$ cat src/rtl/tartaruga_pkg.sv
// Shared types and widths for the tartaruga MEM-stage data memory path.
package tartaruga_pkg;

    localparam int unsigned DMEM_ADDR_W = 32;
    localparam int unsigned DMEM_DATA_W = 32;
    localparam int unsigned DMEM_CNT_W  = 3;

    typedef enum logic [1:0] {
        IDLE  = 2'd0,
        ISSUE = 2'd1,
        WAIT  = 2'd2,
        RESP  = 2'd3
    } dmem_arb_state_e;

    typedef enum logic {
        CORE = 1'b0,
        DBG  = 1'b1
    } dmem_owner_e;

    typedef struct packed {
        logic [DMEM_ADDR_W-1:0] addr;
        logic [DMEM_DATA_W-1:0] wdata;
        logic                   we;
    } dmem_req_t;

endpackage

$ cat src/rtl/rr_arbiter2.sv
// Two-way round-robin arbiter: on contention the requester that was not granted last wins.
module rr_arbiter2
    import tartaruga_pkg::*;
(
    input  logic [1:0]  i_valid,
    input  dmem_owner_e i_last,
    output logic [1:0]  o_grant_c
);

    always_comb begin
        o_grant_c = 2'b00;
        case (i_valid)
            2'b01:   o_grant_c = 2'b01;
            2'b10:   o_grant_c = 2'b10;
            2'b11:   o_grant_c = (i_last == CORE) ? 2'b10 : 2'b01;
            default: o_grant_c = 2'b00;
        endcase
    end

endmodule

$ cat src/rtl/dmem_arbiter.sv
// Sequences single-port data memory accesses and arbitrates core vs. debug,
// one transaction in flight, fixed read latency, registered per-requester responses.
module dmem_arbiter
    import tartaruga_pkg::*;
#(
    parameter int unsigned ADDR_W  = 32,
    parameter int unsigned DATA_W  = 32,
    parameter int unsigned MEM_LAT = 2
) (
    input  logic              clk_i,
    input  logic              rst_i,

    input  logic              core_req_valid_i,
    output logic              core_req_ready_o,
    input  logic [ADDR_W-1:0] core_req_addr_i,
    input  logic [DATA_W-1:0] core_req_wdata_i,
    input  logic              core_req_we_i,
    output logic              core_rsp_valid_o,
    output logic [DATA_W-1:0] core_rsp_rdata_o,

    input  logic              dbg_req_valid_i,
    output logic              dbg_req_ready_o,
    input  logic [ADDR_W-1:0] dbg_req_addr_i,
    input  logic [DATA_W-1:0] dbg_req_wdata_i,
    input  logic              dbg_req_we_i,
    output logic              dbg_rsp_valid_o,
    output logic [DATA_W-1:0] dbg_rsp_rdata_o,

    output logic              mem_req_o,
    output logic              mem_we_o,
    output logic [ADDR_W-1:0] mem_addr_o,
    output logic [DATA_W-1:0] mem_wdata_o,
    input  logic [DATA_W-1:0] mem_rdata_i
);

    if ((MEM_LAT == 0) || (MEM_LAT > 7)) begin : g_bad_mem_lat
        $error("dmem_arbiter: MEM_LAT=%0d outside 1..7", MEM_LAT);
    end
    if ((ADDR_W != DMEM_ADDR_W) || (DATA_W != DMEM_DATA_W)) begin : g_bad_width
        $error("dmem_arbiter: ADDR_W/DATA_W must match tartaruga_pkg widths");
    end

    localparam logic [DMEM_CNT_W-1:0] LAT_CNT = DMEM_CNT_W'(MEM_LAT);
    localparam logic [DMEM_CNT_W-1:0] CNT_ONE = DMEM_CNT_W'(1);

    dmem_arb_state_e         r_state;
    dmem_arb_state_e         w_next_state;
    logic [DMEM_CNT_W-1:0]   r_cnt;
    dmem_req_t               r_req;
    dmem_owner_e             r_owner;
    dmem_owner_e             r_last;
    logic [DATA_W-1:0]       r_rdata;

    logic [1:0]              w_grant;
    logic                    w_can_accept;
    logic                    w_accept;
    dmem_req_t               w_core_req;
    dmem_req_t               w_dbg_req;

    rr_arbiter2 u_rr_arbiter2 (
        .i_valid   ({dbg_req_valid_i, core_req_valid_i}),
        .i_last    (r_last),
        .o_grant_c (w_grant)
    );

    // Reset gates acceptance so ready reads 0 while rst_i is held.
    assign w_can_accept = !rst_i && ((r_state == IDLE) || (r_state == RESP));
    assign w_accept     = w_can_accept && (w_grant != 2'b00);

    assign w_core_req = '{addr:  DMEM_ADDR_W'(core_req_addr_i),
                          wdata: DMEM_DATA_W'(core_req_wdata_i),
                          we:    core_req_we_i};
    assign w_dbg_req  = '{addr:  DMEM_ADDR_W'(dbg_req_addr_i),
                          wdata: DMEM_DATA_W'(dbg_req_wdata_i),
                          we:    dbg_req_we_i};

    // State register
    always_ff @(posedge clk_i or posedge rst_i) begin
        if (rst_i) begin
            r_state <= IDLE;
        end else begin
            r_state <= w_next_state;
        end
    end

    // Next state and output decode
    always_comb begin
        w_next_state     = r_state;
        core_req_ready_o = 1'b0;
        dbg_req_ready_o  = 1'b0;
        core_rsp_valid_o = 1'b0;
        core_rsp_rdata_o = '0;
        dbg_rsp_valid_o  = 1'b0;
        dbg_rsp_rdata_o  = '0;
        mem_req_o        = 1'b0;
        mem_we_o         = 1'b0;
        mem_addr_o       = '0;
        mem_wdata_o      = '0;

        case (r_state)
            IDLE:    if (w_accept) w_next_state = ISSUE;
            ISSUE:   w_next_state = WAIT;
            WAIT:    if (r_cnt == CNT_ONE) w_next_state = RESP;
            RESP:    w_next_state = w_accept ? ISSUE : IDLE;
            default: w_next_state = IDLE;
        endcase

        core_req_ready_o = w_can_accept && w_grant[0];
        dbg_req_ready_o  = w_can_accept && w_grant[1];

        if (r_state == ISSUE) begin
            mem_req_o   = 1'b1;
            mem_we_o    = r_req.we;
            mem_addr_o  = ADDR_W'(r_req.addr);
            mem_wdata_o = DATA_W'(r_req.wdata);
        end

        if (r_state == RESP) begin
            if (r_owner == CORE) begin
                core_rsp_valid_o = 1'b1;
                core_rsp_rdata_o = r_rdata;
            end else begin
                dbg_rsp_valid_o  = 1'b1;
                dbg_rsp_rdata_o  = r_rdata;
            end
        end
    end

    // Request latch, latency counter and response capture
    always_ff @(posedge clk_i or posedge rst_i) begin
        if (rst_i) begin
            r_cnt   <= '0;
            r_req   <= '0;
            r_owner <= CORE;
            r_last  <= DBG;
            r_rdata <= '0;
        end else begin
            if (w_accept) begin
                r_req   <= w_grant[1] ? w_dbg_req : w_core_req;
                r_owner <= w_grant[1] ? DBG : CORE;
                r_last  <= w_grant[1] ? DBG : CORE;
            end
            if (r_state == ISSUE) begin
                r_cnt <= LAT_CNT;
            end else if (r_state == WAIT) begin
                r_cnt <= r_cnt - CNT_ONE;
                // Stores return 0 so the response is a plain write ack.
                if (r_cnt == CNT_ONE) begin
                    r_rdata <= r_req.we ? '0 : mem_rdata_i;
                end
            end
        end
    end

endmodule

$ cat config.mk
export PLATFORM = ihp-sg13g2
export DESIGN_NAME = dmem_arbiter
export DESIGN_NICKNAME = d
export VERILOG_FILES = /design/src/rtl/tartaruga_pkg.sv /design/src/rtl/rr_arbiter2.sv /design/src/rtl/dmem_arbiter.sv
export SDC_FILE = /design/constraint.sdc
export NUM_CORES = 1
export LEC_CHECK = 0
export BUFFER_PORTS_ARGS = -buffer_cell sg13g2_buf_4
export CORE_MARGIN = 22
export CORE_UTILIZATION = 52
export DETAILED_ROUTE_END_ITERATION = 10
export GPL_TIMING_DRIVEN = 1
export PLACE_DENSITY = 0.95
export SLEW_MARGIN = 20
export SYNTH_ARGS = -nofsm -noshare
export SYNTH_HDL_FRONTEND = slang
export SYNTH_SLANG_ARGS = --single-unit
$ cat constraint.sdc
create_clock -name clk_i -period 4.2 [get_ports clk_i]
set_input_delay 0 -clock clk_i [delete_from_list [all_inputs] [get_ports clk_i]]
set_output_delay 0 -clock clk_i [all_outputs]
set_load 0.1 [all_outputs]
==> results of run 1 <==
flip-flops by register name (all words and copies together) (netlist names):
signal / count
r_cnt: 3
r_req: 65
r_rdata: 32
r_owner: 1
r_last: 1
r_state: 2
metrics by stage:
stage | power (mW) | instances | utilization [%] | area (um2)
after floorplan | 3.16 | 623 | - | 9990
after global placement | 3.49 | 949 | 74.8 | 14100
after detailed placement | 3.55 | 949 | 74.8 | 14100
after CTS | 4.31 | 1140 | 91.5 | 17200
after global routing | 4.69 | 1140 | 91.5 | 17200
final | 4.54 | 1140 | 91.5 | 17200
power breakdown:
group | switching [mW] | internal, mW | total (mW)
combinational | 1.18 | 0.658 | 1.84
clock | 0.264 | 0.294 | 0.558
sequential | 0.213 | 1.93 | 2.15
total | 1.66 | 2.89 | 4.54
worst register-to-register path: cells and delay by family (launching register included):
kind | cells | stage delay (ns)
AO/OA/AOI/OAI | 1 | 0.14
flip-flops | 1 | 0.28
XOR/XNOR | 1 | 0.24
buffers and inverters | 5 | 1.26
AND/OR/NAND/NOR | 2 | 0.37
worst max path at each step:
| stage | cells past startpoint | end |
|---|---|---|
| floorplan | 6 | r_req[1] |
| global placement | 8 | r_req[5] |
| detailed placement | 8 | r_req[5] |
| CTS | 9 | r_req[5] |
| global route | 9 | r_req[4] |
| finish | 9 | r_req[4] |
layout make-up:
type | instances | area [um2] | area share [%]
clock buffer | 17 | 392 | 2.28
clock inverter | 8 | 43.5 | 0.253
inverter | 18 | 98.0 | 0.569
multi-input combinational | 448 | 3950 | 23.0
sequential | 104 | 5090 | 29.6
timing repair buffer | 545 | 7630 | 44.3
Yosys cell counts (all sizes together):
library cell | number | area, um2
nand2b | 1 | 9.07
nand3 | 4 | 36.3
xnor2 | 1 | 14.5
o21ai | 49 | 445
nor3 | 15 | 143
buf | 53 | 842
nand2 | 172 | 1250
nor2b | 1 | 9.07
and2 | 116 | 1050
and3 | 1 | 12.7
or2 | 1 | 9.07
inv | 18 | 98.0
dfrbpq | 104 | 5090
a22oi | 67 | 727
a21o | 2 | 25.4
and4 | 2 | 29.0
nand3b | 13 | 165
nor2 | 3 | 25.4
logic make-up (layout without fill, tap and decap cells):
| logic type | count (synthesis) | count (layout) | share of synthesized area [%] |
|---|---|---|---|
| buffers and inverters | 71 | 588 | 9.41 |
| flip-flops | 104 | 104 | 51.0 |
| AND/OR/NAND/NOR | 329 | 329 | 27.4 |
| XOR/XNOR | 1 | 1 | 0.145 |
| AO/OA/AOI/OAI | 118 | 118 | 12.0 |
timing repair:
item / CTS / global route
hold buffers: 166 / 0
hold endpoints to repair: 100 / 0
setup buffers: 0 / 0
layer usage:
metal | share of wire, % | wire length (um) | vias up
Metal2 | 45 | 19600 | 3603
Metal3 | 40 | 17700 | 746
Metal5 | 0.30 | 130 | -
Metal4 | 14 | 6250 | 18
Metal1 | - | - | 3174
==> reports/qor.csv, run 1 <==
metric;value;unit
Post-DRT Antenna Nets;0;
Worst Clk Skew;0.00517;ns
DIE HEIGHT;183;um
first-pass GRT wire length;63100;um
Pre-Repair DR Iteration Count;5;
Syn Std Cell Area;0.00999;mm2
r2r endpoint;r_req[4];
hold_sp;core_req_valid_i;
Critical Path Start;r_state[1];
Slowest-stage cell, CP;dlygate4sd3_1;
syn nets;789;
Metal3 global-route usage;24.6;%
fraction of layout cells with a size suffix above 1;27.9;%
routing usage on Metal2;44.0;%
# IOs;300;
fin. max-slew vios;0;
sequential fraction of the synthesis area;51.0;%
final worst slack;1.79;ns
Area Growth Syn to Fin;72.3;%
remaining global-route overflow;0;
Worst-path clk slew;0.04;ns
post-DR vias/cell;6.61;
Worst R2R Setup Slack;1.79;ns
drt wl/cell;38.3;um
Clk Latency, worst-skew pair;0.34;ns
Hold Path Class;in2reg;
overall fraction of global-route tracks in use;17.5;%
crit end category;flip-flop;
HPWL Detailed;24200;um
crit share post-route;57.3;%
largest net degree at the start of global routing;17;
Metal4 usage in global routing;4.44;%
most frequent cells in the layout;300 x buf_4, 172 x nand2_1, 166 x dlygate4sd3_1;
max-fanout violation count;1;
pre-CTS WS;2.45;ns
Final Hold Fails;0;
Worst EP arrival;2.63;ns
via count;7541;
Crit path top cell by count;buf_1;
Synth Instances;623;
hold endpoint;r_state[0];
GR peak layer;Metal2;
CP max stage delay;0.41;ns
synthesis warning total;1;
CP top delay family;buffers and inverters;
Period minus WS final;2.41;ns
setup tns final;0;ns
status;finished with violations;
CTS tree;done;
Crit Path Class;reg2reg;
buffers and inverters on the worst path;5;
most common cell after layout, fill and taps aside;buf_4;
Min Hold Slack;0.120;ns
Longest Clk Path Bufs;2;
num tapcells;0;
r2r worst-path depth;9;
vias in the first global route;7367;
post-synth cell types;24;
failing checks;fanout limit;
setup violators final;0;
critical path cell sequence;xnor2_1 > and4_1 > buf_1 > buf_1 > buf_1 > buf_1 > a22oi_1 > dlygate4sd3_1 > nand2_1;
initial antenna violation count;0;
VDD IR-drop max;5.07;mV
root buffer cell;buf_4;
gpl congestion;0.652;
Core Region;0.0188;mm2
initial core utilization;53.1;%
average cell area after synthesis;16.0;um2
initial DRC count;742;
number of synthesized register bits;104;
Worst Hold Path Cells;4;
power per cell area;264;mW/mm2
num rows;36;
RSZ-0062 raised after global routing;false;
Num CTS Buffers;17;
Slew HR;87.6;%
CP required;4.42;ns
Die ar.;0.0333;mm2
Leak;338;nW
number of remaining DRC errors;0;
Max Clk Rate;0.416;GHz
fillers;412;
H-tree depth;4;
Post-Route WL;43700;um
TritonCTS Sinks;104;
Resized Gates After CTS;0;
Die Width;183;um
critical path startpoint category;flip-flop;
worst r2r src;r_state[1];
nets@finish;1300;
Port Buffers;299;
ant diodes;0;
MaxCap Viol Count;0;
Crit Path Max Fanout;8;
worst slew pin tran;0.312;ns
No activity file was read; power rests on OpenSTA's default activity.
==> run 2: changes to the inputs <==
--- a/config.mk
+++ b/config.mk
@@ -7,10 +7,10 @@
 export LEC_CHECK = 0
 export BUFFER_PORTS_ARGS = -buffer_cell sg13g2_buf_4
 export CORE_MARGIN = 22
-export CORE_UTILIZATION = 52
+export CORE_UTILIZATION = 48
 export DETAILED_ROUTE_END_ITERATION = 10
 export GPL_TIMING_DRIVEN = 1
-export PLACE_DENSITY = 0.95
+export PLACE_DENSITY = 0.94
 export SLEW_MARGIN = 20
 export SYNTH_ARGS = -nofsm -noshare
 export SYNTH_HDL_FRONTEND = slang
==> constraint.sdc (replaced) <==
create_clock -name clk_i -period 2.3 [get_ports clk_i]
set_input_delay 0 -clock clk_i [delete_from_list [all_inputs] [get_ports clk_i]]
set_output_delay 0 -clock clk_i [all_outputs]
set_load 0.1 [all_outputs]
==> run 2 against run 1 <==
  * The run still ends with fanout limit unresolved
  * Non-clock buffer count shrank 2
  * Worst hold slack lost 0.099 ns
  * Power grew 93%
  * Critical path type unchanged
  * Critical endpoint is now r_req[61]
  * Largest power group unchanged
  * Highest routed layer unchanged
==> reports/qor.csv, run 2 (synthesis gave the netlist of run 1 again) <==
metric;value;unit
status;finished with violations;
failing checks;fanout limit;
Crit path top cell by count;buf_1;
CP max stage delay;0.42;ns
first-pass GRT wire length;57900;um
fin. max-slew vios;0;
Crit Path Max Fanout;8;
MaxCap Viol Count;0;
r2r worst-path depth;7;
worst slew pin tran;0.314;ns
Die Width;188;um
max reg flops;65;
top routing layer in use;Metal5;
Worst R2R Setup Slack;0.24;ns
via count;7042;
post-DR vias/cell;6.19;
Metal3 routed WL;16600;um
worst r2r src;r_state[0];
Post-CTS Setup Repair Bufs;0;
Pre-Repair DR Iteration Count;5;
Slew HR;87.5;%
Post-Route WL;39800;um
overall fraction of global-route tracks in use;14.7;%
CP required;2.47;ns
most common cell after layout, fill and taps aside;buf_4;
Slowest-stage cell, CP;dlygate4sd3_1;
fraction of layout cells with a size suffix above 1;28.4;%
Die ar.;0.0354;mm2
buffers and inverters on the worst path;3;
drt wl/cell;34.9;um
Longest Clk Path Bufs;2;
Metal4 routed WL;3450;um
most frequent cells in the layout;299 x buf_4, 172 x nand2_1, 156 x dlygate4sd3_1;
clock network power share;18.3;%
setup violators final;0;
CP top delay family;buffers and inverters;
crit end category;flip-flop;
setup tns final;0;ns
crit share post-route;89.6;%
max-fanout violation count;1;
number of remaining DRC errors;0;
wl on Metal2;19500;um
VDD IR-drop max;5.29;mV
num rows;37;
ant diodes;0;
final instance area;0.0175;mm2
Leak;406;nW
gpl congestion;0.636;
biggest registers after layout;r_req (65), r_rdata (32), r_cnt (3);
sw frac;34.4;%
initial antenna violation count;0;
root buffer cell;buf_8;
Num CTS Buffers;17;
initial core utilization;49.6;%
HPWL Detailed;25200;um
TritonCTS Sinks;104;
Min Hold Slack;0.0208;ns
DIE HEIGHT;188;um
switching power;3.01;mW
Worst EP arrival;2.23;ns
# IOs;300;
Port Buffers;299;
Area Growth Syn to Fin;75.0;%
r2r endpoint;r_req[61];
Worst-path clk slew;0.03;ns
Clk Latency, worst-skew pair;0.29;ns
most flop-heavy register;r_req;
hold_sp;core_req_addr_i[21];
Period minus WS final;2.06;ns
Post-DRT Antenna Nets;0;
Cell Int Power;5.76;mW
Critical Path Start;r_state[0];
CTS tree;done;
remaining global-route overflow;0;
Placed Area;0.0141;mm2
power per cell area;502;mW/mm2
H-tree depth;4;
Crit Path Class;reg2reg;
vias in the first global route;6987;
Worst Hold Path Cells;4;
hold endpoint;r_req[54];
Hold Path Class;in2reg;
RSZ-0062 raised after global routing;false;
Max Clk Rate;0.485;GHz
power share of the combinational group;37.4;%
critical path cell sequence;xnor2_1 > and4_1 > buf_1 > buf_1 > a22oi_1 > dlygate4sd3_1 > nand2_1;
Worst Clk Skew;0.00341;ns
largest net degree at the start of global routing;17;
initial DRC count;635;
Core Region;0.0201;mm2
nets@finish;1298;
num tapcells;0;
Reg power frac;44.2;%
Final Hold Fails;0;
critical path startpoint category;flip-flop;
==> run 2: cell count changes in the layout (fill, tap and decap cells not counted), sizes merged <==
cell	previous run	this run
buf	396	404
dlygate4sd3	166	156
==> run 2: worst max path at each step <==
stage / cells after the start / slack (ns) / end
2_1_floorplan: 6 / 0.73 / r_req[1]
3_3_place_gp: 6 / 0.91 / r_req[14]
3_5_place_dp: 7 / 0.81 / r_req[20]
4_1_cts: 7 / 0.39 / r_req[9]
5_1_grt: 7 / 0.16 / r_req[9]
6_report: 7 / 0.24 / r_req[61]
==> run 2: routing by layer <==
| layer | up-vias | global-route usage [%] |
|---|---|---|
| Metal5 | - | 0.274 |
| Metal1 | 3177 | - |
| Metal3 | 474 | 21.4 |
| Metal4 | 10 | 1.68 |
| Metal2 | 3381 | 37.6 |
==> run 2: timing repair <==
item                                   CTS  global route
hold buffers                           156             0
resized for setup                        0             0
endpoints found under the hold margin   97             0
==> run 2: through the flow <==
| step | util (%) | power (mW) | instances | setup slack [ns] |
|---|---|---|---|---|
| floorplan | - | 5.77 | 623 | 0.735 |
| global placement | 70.1 | 6.40 | 954 | 0.908 |
| detailed placement | 70.2 | 6.51 | 957 | 0.807 |
| CTS | 86.8 | 8.46 | 1138 | 0.386 |
| global route | 86.8 | 9.06 | 1138 | 0.156 |
| finish | 86.8 | 8.77 | 1138 | 0.240 |
==> run 2: worst register-to-register path, delay by kind of cell, from the launching register on <==
family / cells / stage delay (ns)
AOI/OAI and AO/OA: 1 / 0.13
DFF: 1 / 0.25
and+or+nand+nor: 2 / 0.43
buffers and inverters: 3 / 0.85
xor gates and xnor gates: 1 / 0.26
==> run 2: layout make-up <==
class / count / area (um2)
Fill cell: 544 / 2670
Inverter: 18 / 99.8
Sequential cell: 104 / 5090
Multi-Input combinational cell: 448 / 3950
Timing Repair Buffer: 543 / 7530
Clock inverter: 8 / 43.5
Clock buffer: 17 / 749
==> run 2: power groups by stage <==
stage / Sequential (mW) / Clock (mW) / Combinational (mW)
after CTS: 3.82 / 1.59 / 3.05
after global routing: 3.93 / 1.68 / 3.45
final: 3.88 / 1.61 / 3.28
after detailed placement: 3.83 / 0 / 2.68
after floorplan: 3.73 / 0 / 2.04
after global placement: 3.81 / 0 / 2.59
==> run 3: changes to the inputs <==
--- a/config.mk
+++ b/config.mk
@@ -6,11 +6,10 @@
 export NUM_CORES = 1
 export LEC_CHECK = 0
 export BUFFER_PORTS_ARGS = -buffer_cell sg13g2_buf_4
-export CORE_MARGIN = 22
-export CORE_UTILIZATION = 48
+export CORE_UTILIZATION = 52
 export DETAILED_ROUTE_END_ITERATION = 10
 export GPL_TIMING_DRIVEN = 1
-export PLACE_DENSITY = 0.94
+export PLACE_DENSITY = 0.95
 export SLEW_MARGIN = 20
 export SYNTH_ARGS = -nofsm -noshare
 export SYNTH_HDL_FRONTEND = slang
==> constraint.sdc (replaced) <==
create_clock -name clk_i -period 2.38 [get_ports clk_i]
set_input_delay 0 -clock clk_i [delete_from_list [all_inputs] [get_ports clk_i]]
set_output_delay 0 -clock clk_i [all_outputs]
set_load 0.1 [all_outputs]
==> run 3 against run 2 <==
  * The flow still finishes with violations (fanout limit)
  * Via count increased by 3.4%
  * Power fell by 10%
  * Register-to-register slack got worse by 0.08 ns
  * Cell area fell by 1.7%
  * Critical path depth rose by 1
  * Utilization grew 4.5 points
==> reports/qor.csv, run 3 (synthesis gave the netlist of run 1 again) <==
metric;value;unit
status;finished with violations;
failing checks;fanout limit;
fin. max-slew vios;0;
VDD IR-drop max;6.25;mV
RSZ-0062 raised after global routing;false;
ant diodes;0;
multi-input logic area;0.00395;mm2
FF+latch area;0.00509;mm2
drt wl/cell;34.9;um
crit end category;flip-flop;
max-fanout violation count;1;
Post-DRT Antenna Nets;0;
Clk Latency, worst-skew pair;0.34;ns
switching power;2.81;mW
via count;7284;
Num CTS Buffers;17;
Reg power frac;47.9;%
Max Clk Rate;0.450;GHz
Pre-Repair DR Iteration Count;5;
root buffer cell;buf_4;
setup violators final;0;
HPWL Detailed;23100;um
Worst-path clk slew;0.04;ns
power share of the combinational group;39.9;%
Die ar.;0.0301;mm2
Crit Path Class;reg2reg;
initial core utilization;53.1;%
power per cell area;458;mW/mm2
CP required;2.60;ns
DIE HEIGHT;174;um
Worst Clk Skew;0.00561;ns
Period minus WS final;2.22;ns
TritonCTS Sinks;104;
critical path startpoint category;flip-flop;
Final Util;91.3;%
Min Hold Slack;0.00645;ns
setup tns final;0;ns
biggest registers after layout;r_req (65), r_rdata (32), r_cnt (3);
Port Buffers;299;
MaxCap Viol Count;0;
num rows;36;
Longest Clk Path Bufs;2;
gpl congestion;0.612;
nets@finish;1299;
Worst EP arrival;2.45;ns
# IOs;300;
CTS tree;done;
most common cell after layout, fill and taps aside;buf_4;
Resized Gates After CTS;0;
post-DR vias/cell;6.40;
clock network power share;12.1;%
Placed Area;0.0141;mm2
overall fraction of global-route tracks in use;17.4;%
fillers;434;
num tapcells;0;
Core Region;0.0188;mm2
most frequent cells in the layout;300 x buf_4, 172 x nand2_1, 162 x dlygate4sd3_1;
sw frac;35.8;%
H-tree depth;4;
Hold Path Class;in2reg;
initial DRC count;722;
Die Width;174;um
worst slew pin tran;0.368;ns
largest net degree at the start of global routing;17;
final instance area;0.0172;mm2
first-pass GRT wire length;58200;um
Leak;336;nW
max reg flops;65;
vias in the first global route;6983;
fraction of layout cells with a size suffix above 1;28.2;%
Cell Int Power;5.06;mW
Crit Path Max Fanout;8;
Post-Route WL;39700;um
Slew HR;85.3;%
Area Growth Syn to Fin;72.0;%
crit share post-route;93.4;%
pre-CTS WS;0.781;ns
final worst slack;0.157;ns
number of remaining DRC errors;0;
Final Hold Fails;0;
initial antenna violation count;0;
remaining global-route overflow;0;
most flop-heavy register;r_req;
## run 3: cell count changes in the layout (fill, tap and decap cells not counted), sizes merged
cell	previous run	this run
buf	404	399
dlygate4sd3	156	162
## run 3: area by class of cell
type                       instances  share of cell area, %
timing repair buffer             544                   44.2
sequential                       104                   29.7
multi-input combinational        448                   23.0
clock buffer                      17                   2.28
inverter                          18                  0.581
clock inverter                     8                  0.254
## run 3: metal layers
metal   up-vias  global-route usage (%)  routed length [um]
Metal1     3171                       -                   -
Metal2     3473                    45.1               18900
Metal3      609                    24.0               16100
Metal4       31                    3.43                4550
Metal5        -                       0                 171
## run 3: metrics by stage
stage,power (mW),instances
after floorplan,5.57,623
after global placement,6.16,952
after detailed placement,6.26,952
after CTS,7.56,1139
after global routing,8.15,1139
final,7.87,1139
## run 3: worst paths after layout
check | to | cells after the start | startpoint | slack (ns)
setup / recovery | r_req[10] | 8 | r_state[1] | 0.16
hold / removal | r_req[0] | 4 | core_req_we_i | 0.006
setup reg to reg | r_req[10] | 8 | r_state[1] | 0.16
hold reg to reg | r_req[2] | 2 | r_req[2] | 0.29
max in group asynchronous | r_req[13] | 7 | rst_i | 1.00
min in group asynchronous | r_last | 3 | rst_i | 0.32
## run 3: power groups by stage
| stage | registers, mW | clock network, mW | logic, mW |
|---|---|---|---|
| 2_1_floorplan | 3.60 | 0 | 1.97 |
| 3_3_place_gp | 3.68 | 0 | 2.47 |
| 3_5_place_dp | 3.71 | 0 | 2.55 |
| 4_1_cts | 3.70 | 0.951 | 2.91 |
| 5_1_grt | 3.82 | 1.03 | 3.31 |
| 6_report | 3.77 | 0.956 | 3.14 |
## run 3: worst max-delay path, cell delays in order, from the launching register on
cell and delay [ns]:
dfrbpq_1 0.27, xnor2_1 0.27, and4_1 0.33, buf_1 0.21
buf_1 0.22, buf_1 0.21, a22oi_1 0.12, dlygate4sd3_1 0.42
nand2_1 0.05
## run 3: what timing repair did
item | CTS | global route
endpoints found under the hold margin | 98 | 0
setup buffers | 0 | 0
hold buffers | 162 | 0
